===== src/rtl/vc_pop_arbiter.sv =====
// vc_pop_arbiter: drains two priority VC FIFOs (VC0 high, VC1 low) and routes each word to one of four destinations.
// Latency: 2 cycles from pop to push_dst; back-to-back pops sustain one push per cycle.
// Backpressure: any destination almost_full stops new pops the same cycle; up to 2 in-flight words still complete.
// Optional build macro ARB_COUNTERS_EN adds per-VC forwarded-word counters (cnt_vc0/cnt_vc1), otherwise tied to 0.

module vc_pop_arbiter #(
    parameter int DATA_SIZE  = 8,
    parameter int STARVE_MAX = 4
) (
    input  logic                 clk,
    input  logic                 reset,
    input  logic                 fifo_empty_vc0,
    input  logic                 almost_empty_vc0,
    input  logic [DATA_SIZE-1:0] data_vc0,
    output logic                 pop_vc0,
    input  logic                 fifo_empty_vc1,
    input  logic                 almost_empty_vc1,
    input  logic [DATA_SIZE-1:0] data_vc1,
    output logic                 pop_vc1,
    input  logic [3:0]           almost_full_dst,
    output logic [3:0]           push_dst,
    output logic [DATA_SIZE-1:0] data_out,
    output logic [1:0]           arb_state,
    output logic [7:0]           cnt_vc0,
    output logic [7:0]           cnt_vc1
);

    // Starvation counter only needs to reach STARVE_MAX.
    localparam int              SW         = $clog2(STARVE_MAX + 1);
    localparam logic [SW-1:0]   STARVE_LIM = SW'(STARVE_MAX);

    localparam logic [1:0] ST_IDLE  = 2'd0;
    localparam logic [1:0] ST_SERVE = 2'd1;
    localparam logic [1:0] ST_HOLD  = 2'd2;

    logic [1:0]           state_q, state_d;
    logic [SW-1:0]        starve_q, starve_d;

    // Pop history doubles as pipeline stage 1: a pop last cycle means the
    // FIFO's data_out_pop carries that word during this cycle.
    logic                 pop0_q, pop1_q;

    // Stage 2: registered push strobe and word.
    logic [3:0]           push_q;
    logic [DATA_SIZE-1:0] data_q;

    logic                 pause;
    logic                 elig0, elig1;
    logic                 serve_ok;
    logic                 force_vc1;
    logic                 gnt0, gnt1;
    logic                 s1_vld;
    logic                 inflight;
    logic [DATA_SIZE-1:0] sel_data;
    logic [1:0]           dst_sel;
    logic [3:0]           dst_oh;

    assign pause = |almost_full_dst;

    // A FIFO flagged almost-empty that was popped last cycle may be showing its
    // last word already consumed; its empty flag updates one cycle late.
    assign elig0 = !fifo_empty_vc0 && !(almost_empty_vc0 && pop0_q);
    assign elig1 = !fifo_empty_vc1 && !(almost_empty_vc1 && pop1_q);

    assign s1_vld   = pop0_q || pop1_q;
    assign inflight = s1_vld || (|push_q);

    assign sel_data = pop1_q ? data_vc1 : data_vc0;
    assign dst_sel  = sel_data[DATA_SIZE-1 -: 2];

    // Grant: VC0 wins unless VC1 has waited STARVE_MAX VC0 grants.
    always_comb begin
        serve_ok  = (state_q == ST_SERVE) && !pause;
        force_vc1 = (starve_q == STARVE_LIM) && elig1;
        gnt0      = serve_ok && elig0 && !force_vc1;
        gnt1      = serve_ok && elig1 && !gnt0;
    end

    assign pop_vc0 = gnt0;
    assign pop_vc1 = gnt1;

    // Starvation counter: counts VC0 grants taken while VC1 was waiting.
    always_comb begin
        starve_d = starve_q;
        if (gnt0 && elig1) begin
            if (starve_q != STARVE_LIM) begin
                starve_d = starve_q + SW'(1);
            end
        end else if (gnt1 || !elig1) begin
            starve_d = '0;
        end
    end

    // Next-state logic: HOLD always exits through SERVE.
    always_comb begin
        state_d = state_q;
        case (state_q)
            ST_IDLE: begin
                if (elig0 || elig1) begin
                    state_d = ST_SERVE;
                end
            end
            ST_SERVE: begin
                if (pause) begin
                    state_d = ST_HOLD;
                end else if (!elig0 && !elig1 && !inflight) begin
                    state_d = ST_IDLE;
                end
            end
            ST_HOLD: begin
                if (!pause) begin
                    state_d = ST_SERVE;
                end
            end
            default: state_d = ST_IDLE;
        endcase
    end

    // One-hot destination from the word's top two bits.
    always_comb begin
        dst_oh = 4'b0001 << dst_sel;
    end

    // Control registers: FSM state, starvation count and pop history.
    always_ff @(posedge clk or posedge reset) begin
        if (reset) begin
            state_q  <= ST_IDLE;
            starve_q <= '0;
            pop0_q   <= 1'b0;
            pop1_q   <= 1'b0;
        end else begin
            state_q  <= state_d;
            starve_q <= starve_d;
            pop0_q   <= gnt0;
            pop1_q   <= gnt1;
        end
    end

    // Output stage: capture the popped word and strobe its destination for one cycle.
    always_ff @(posedge clk or posedge reset) begin
        if (reset) begin
            push_q <= 4'b0000;
            data_q <= '0;
        end else begin
            push_q <= 4'b0000;
            if (s1_vld) begin
                push_q <= dst_oh;
                data_q <= sel_data;
            end
        end
    end

    assign push_dst  = push_q;
    assign data_out  = data_q;
    assign arb_state = state_q;

`ifdef ARB_COUNTERS_EN
    logic       s2_vc1_q;
    logic [7:0] cnt0_q, cnt1_q;

    // Remember which VC the word now on data_out came from.
    always_ff @(posedge clk or posedge reset) begin
        if (reset) begin
            s2_vc1_q <= 1'b0;
        end else if (s1_vld) begin
            s2_vc1_q <= pop1_q;
        end
    end

    // Per-VC forwarded-word counters, wrapping at 8 bits.
    always_ff @(posedge clk or posedge reset) begin
        if (reset) begin
            cnt0_q <= 8'd0;
            cnt1_q <= 8'd0;
        end else if (|push_q) begin
            if (s2_vc1_q) begin
                cnt1_q <= cnt1_q + 8'd1;
            end else begin
                cnt0_q <= cnt0_q + 8'd1;
            end
        end
    end

    assign cnt_vc0 = cnt0_q;
    assign cnt_vc1 = cnt1_q;
`else
    assign cnt_vc0 = 8'd0;
    assign cnt_vc1 = 8'd0;
`endif

endmodule


===== config.mk =====
export PLATFORM = ihp-sg13g2
export DESIGN_NAME = vc_pop_arbiter
export DESIGN_NICKNAME = d
export VERILOG_FILES = /design/src/rtl/vc_pop_arbiter.sv
export SDC_FILE = /design/constraint.sdc
export NUM_CORES = 1
export LEC_CHECK = 0
export BUFFER_PORTS_ARGS = -buffer_cell sg13g2_buf_2
export CAP_MARGIN = 20
export CORE_ASPECT_RATIO = 0.9
export CORE_UTILIZATION = 42
export DETAILED_ROUTE_END_ITERATION = 12
export PLACE_DENSITY = 0.85
export SYNTH_ARGS = -nofsm -noshare
export SYNTH_HDL_FRONTEND = slang
export SYNTH_SLANG_ARGS = --single-unit

===== constraint.sdc =====
create_clock -name clk -period 0.9 [get_ports clk]
set_clock_uncertainty 0.15 [all_clocks]
set_input_delay 0.09 -clock clk [delete_from_list [all_inputs] [get_ports clk]]
set_output_delay 0.09 -clock clk [all_outputs]
set_load 0.01 [all_outputs]

==> metrics.txt <==
Power Total=2.706 mW; fin. max-slew vios=0; first-pass GRT wire length=around 8000 µm; CP required=around 0.66 ns; io pins=58; DR iter-0 viols=between 150 and 200; Die Height=roughly 98 µm; register area share after synthesis=0.4981; min Tclk post-route=between 1 and 1.5 ns; Worst-path clk slew=0.04 ns; setup TNS=-1.074 ns; wire per inst=approximately 28 µm; Die Width=between 100 and 150 µm; PwrDens=slightly above 900 nW/µm²; Synth Instances=about 130; clk sink count=19; Setup WS post-layout=-0.2400 ns; Synth cell types=22; DP HPWL=about 3700 µm; outcome=finished, violations left; row count=16; drt pass-1 iters=4; share of cells above drive strength 1=0.3606; fillers=roughly 180; Core Util, Final=0.6987; crit end category=output port; worst relative slew slack=0.9103; Leakage=approximately 110 nW; Max Cap Viol=0; Synth Area per Inst=14.72 µm²; pins over their fanout limit=0; failing checks=negative setup slack; area share of the largest cell type after synthesis=0.4981; Antenna Nets Post-Route=0; largest net degree at the start of global routing=9; DRC Markers=0; crit path launch type=flip-flop; largest cells by area after synthesis=dfrbpq_1 (50%), o21ai_1 (9.2%), buf_1 (8.2%); vias in the first global route=~1,200; GPL Wtd Cong=approximately 0.57; Remaining Overflow, GRT=0; RSZ-0062 raised after global routing=true; Tapcells=0; Num CTS Buffers=5; initial antenna violation count=0; worst hold path class=in2reg; Root Driver=buf_4; Max FO, Critical Path=2; Final nets=235; Setup Crit Path Kind=reg2out; Fin. Hold Viols=0; WL final=approximately 5800 µm; # setup viols final=12; pre-CTS setup slack=-0.1670 ns; CTS HTree Levels=2; starting density of the core=0.4440; fmax=877.2 MHz; yosys warns=1; gr usage total=0.07435; Area Growth Syn to Fin=57.38%; vias=1,237; Least-Margin Pin Slew=between 0.2 and 0.25 ns; peak supply drop=between 7 and 8 mV; CTS tree=built; routed vias/inst=slightly below 6; Clk Latency, worst-skew pair=~0.19 ns; crit share post-route=1.267; CTS Buffer Depth=2; area leader, netlist=dfrbpq_1; die area=10,350 µm²; Worst EP arrival=approximately 0.90 ns; core footprint=approximately 4200 µm²; WHS=approximately 0.016 ns; Port-buffer cells=just over 40; synthesis-stage register bit count=19; Syn Std Cell Area=1869 µm²; # diodes=0
-- worst max-delay path, stage by stage, from the launching register on --
cell and delay [ns]:
dfrbpq_1 0.19, nor2b_2 0.13, and2_1 0.12, nand2_1 0.08
and2_1 0.10, buf_2 0.09
-- worst paths after layout --
kind,start,endpoint,slack (ns),depth (start not counted)
min in group asynchronous,reset,data_out[7]$_DFFE_PP0P_,0.14,3
max,starve_q[2]$_DFFE_PP0P_,pop_vc0,-0.24,5
min reg2reg,starve_q[0]$_DFFE_PP0P_,starve_q[1]$_DFFE_PP0P_,0.21,2
max in group asynchronous,reset,arb_state[0]$_DFFE_PP0P_,0.35,3
min,data_vc0[4],data_out[4]$_DFFE_PP0P_,0.02,3
max reg2reg,pop0_q$_DFF_PP0_,arb_state[0]$_DFFE_PP0P_,-0.13,6
-- cell usage after synthesis (all sizes together) --
library cell / count
a22oi: 1
or2: 1
nor2b: 9
nand2b: 2
dfrbpq: 19
xor2: 1
inv: 4
or4: 1
o21ai: 19
nor3: 2
a21oi: 12
nand3: 4
and2: 3
nand3b: 3
buf: 22
nor4: 2
a21o: 2
tielo: 1
nand2: 11
nor2: 8
-- what timing repair did --
| action | in CTS | in global routing |
|---|---|---|
| resized for setup | 10 | 26 |
| hold buffers | 15 | 0 |
| pin swaps | 5 | 20 |
| endpoints found under the hold margin | 12 | 0 |
| setup buffers | 8 | 6 |
| endpoints found under the setup margin | 16 | 18 |
-- stage by stage --
stage | area [µm²] | cells
2_1_floorplan | 1981 | 142
3_3_place_gp | 2306 | 177
3_5_place_dp | 2306 | 177
4_1_cts | 2725 | 205
5_1_grt | 2941 | 208
6_report | 2941 | 208
-- layout by cell type, fill, tap and decap left out, drive strengths merged, types with 4 or more instances in the layout --
cell,Yosys,final
o21ai,19,19
a21oi,12,12
inv,4,5
nor2b,9,9
tielo,1,16
nor2,8,8
dfrbpq,19,19
buf,22,72
nand3,4,4
nand2,11,11
dlygate4sd3,0,15
-- flip-flops by register name, summed over array words and instances (netlist names) --
| register | flops |
|---|---|
| data_out | 8 |
| arb_state | 2 |
| pop0_q | 1 |
| pop1_q | 1 |
| starve_q | 3 |
| push_dst | 4 |
-- per-layer routing --
layer	share of wire	up-vias	routed length, µm	track usage
Metal2	0.51	579	2975	0.2146
Metal1	-	572	-	-
Metal3	0.39	84	2260	0.09451
Metal5	0.0019	-	11	0
Metal4	0.10	2	580	0.005268
-- report_power, final --
group	switching, mW	internal [mW]
registers	0.0712	1.46
clock network	0.194	0.207
logic	0.361	0.415
-- final cells by class --
class	count	area [µm²]	area share
inverter	4	21.77	0.007403
timing repair buffer	82	974.3	0.3313
sequential	19	936.2	0.3183
multi-input combinational	81	814.7	0.2770
clock buffer	5	72.58	0.02468
clock inverter	1	5.443	0.001851
tie	16	116.1	0.03948
-- logic make-up after synthesis --
family                    share of synthesized area
AOI/OAI and AO/OA                            0.1699
xor gates and xnor gates                   0.007767
buffers and inverters                        0.1010
DFF                                          0.4981
other                                      0.003884
and+or+nand+nor                              0.2194
Power figures use the tool's default switching activity.
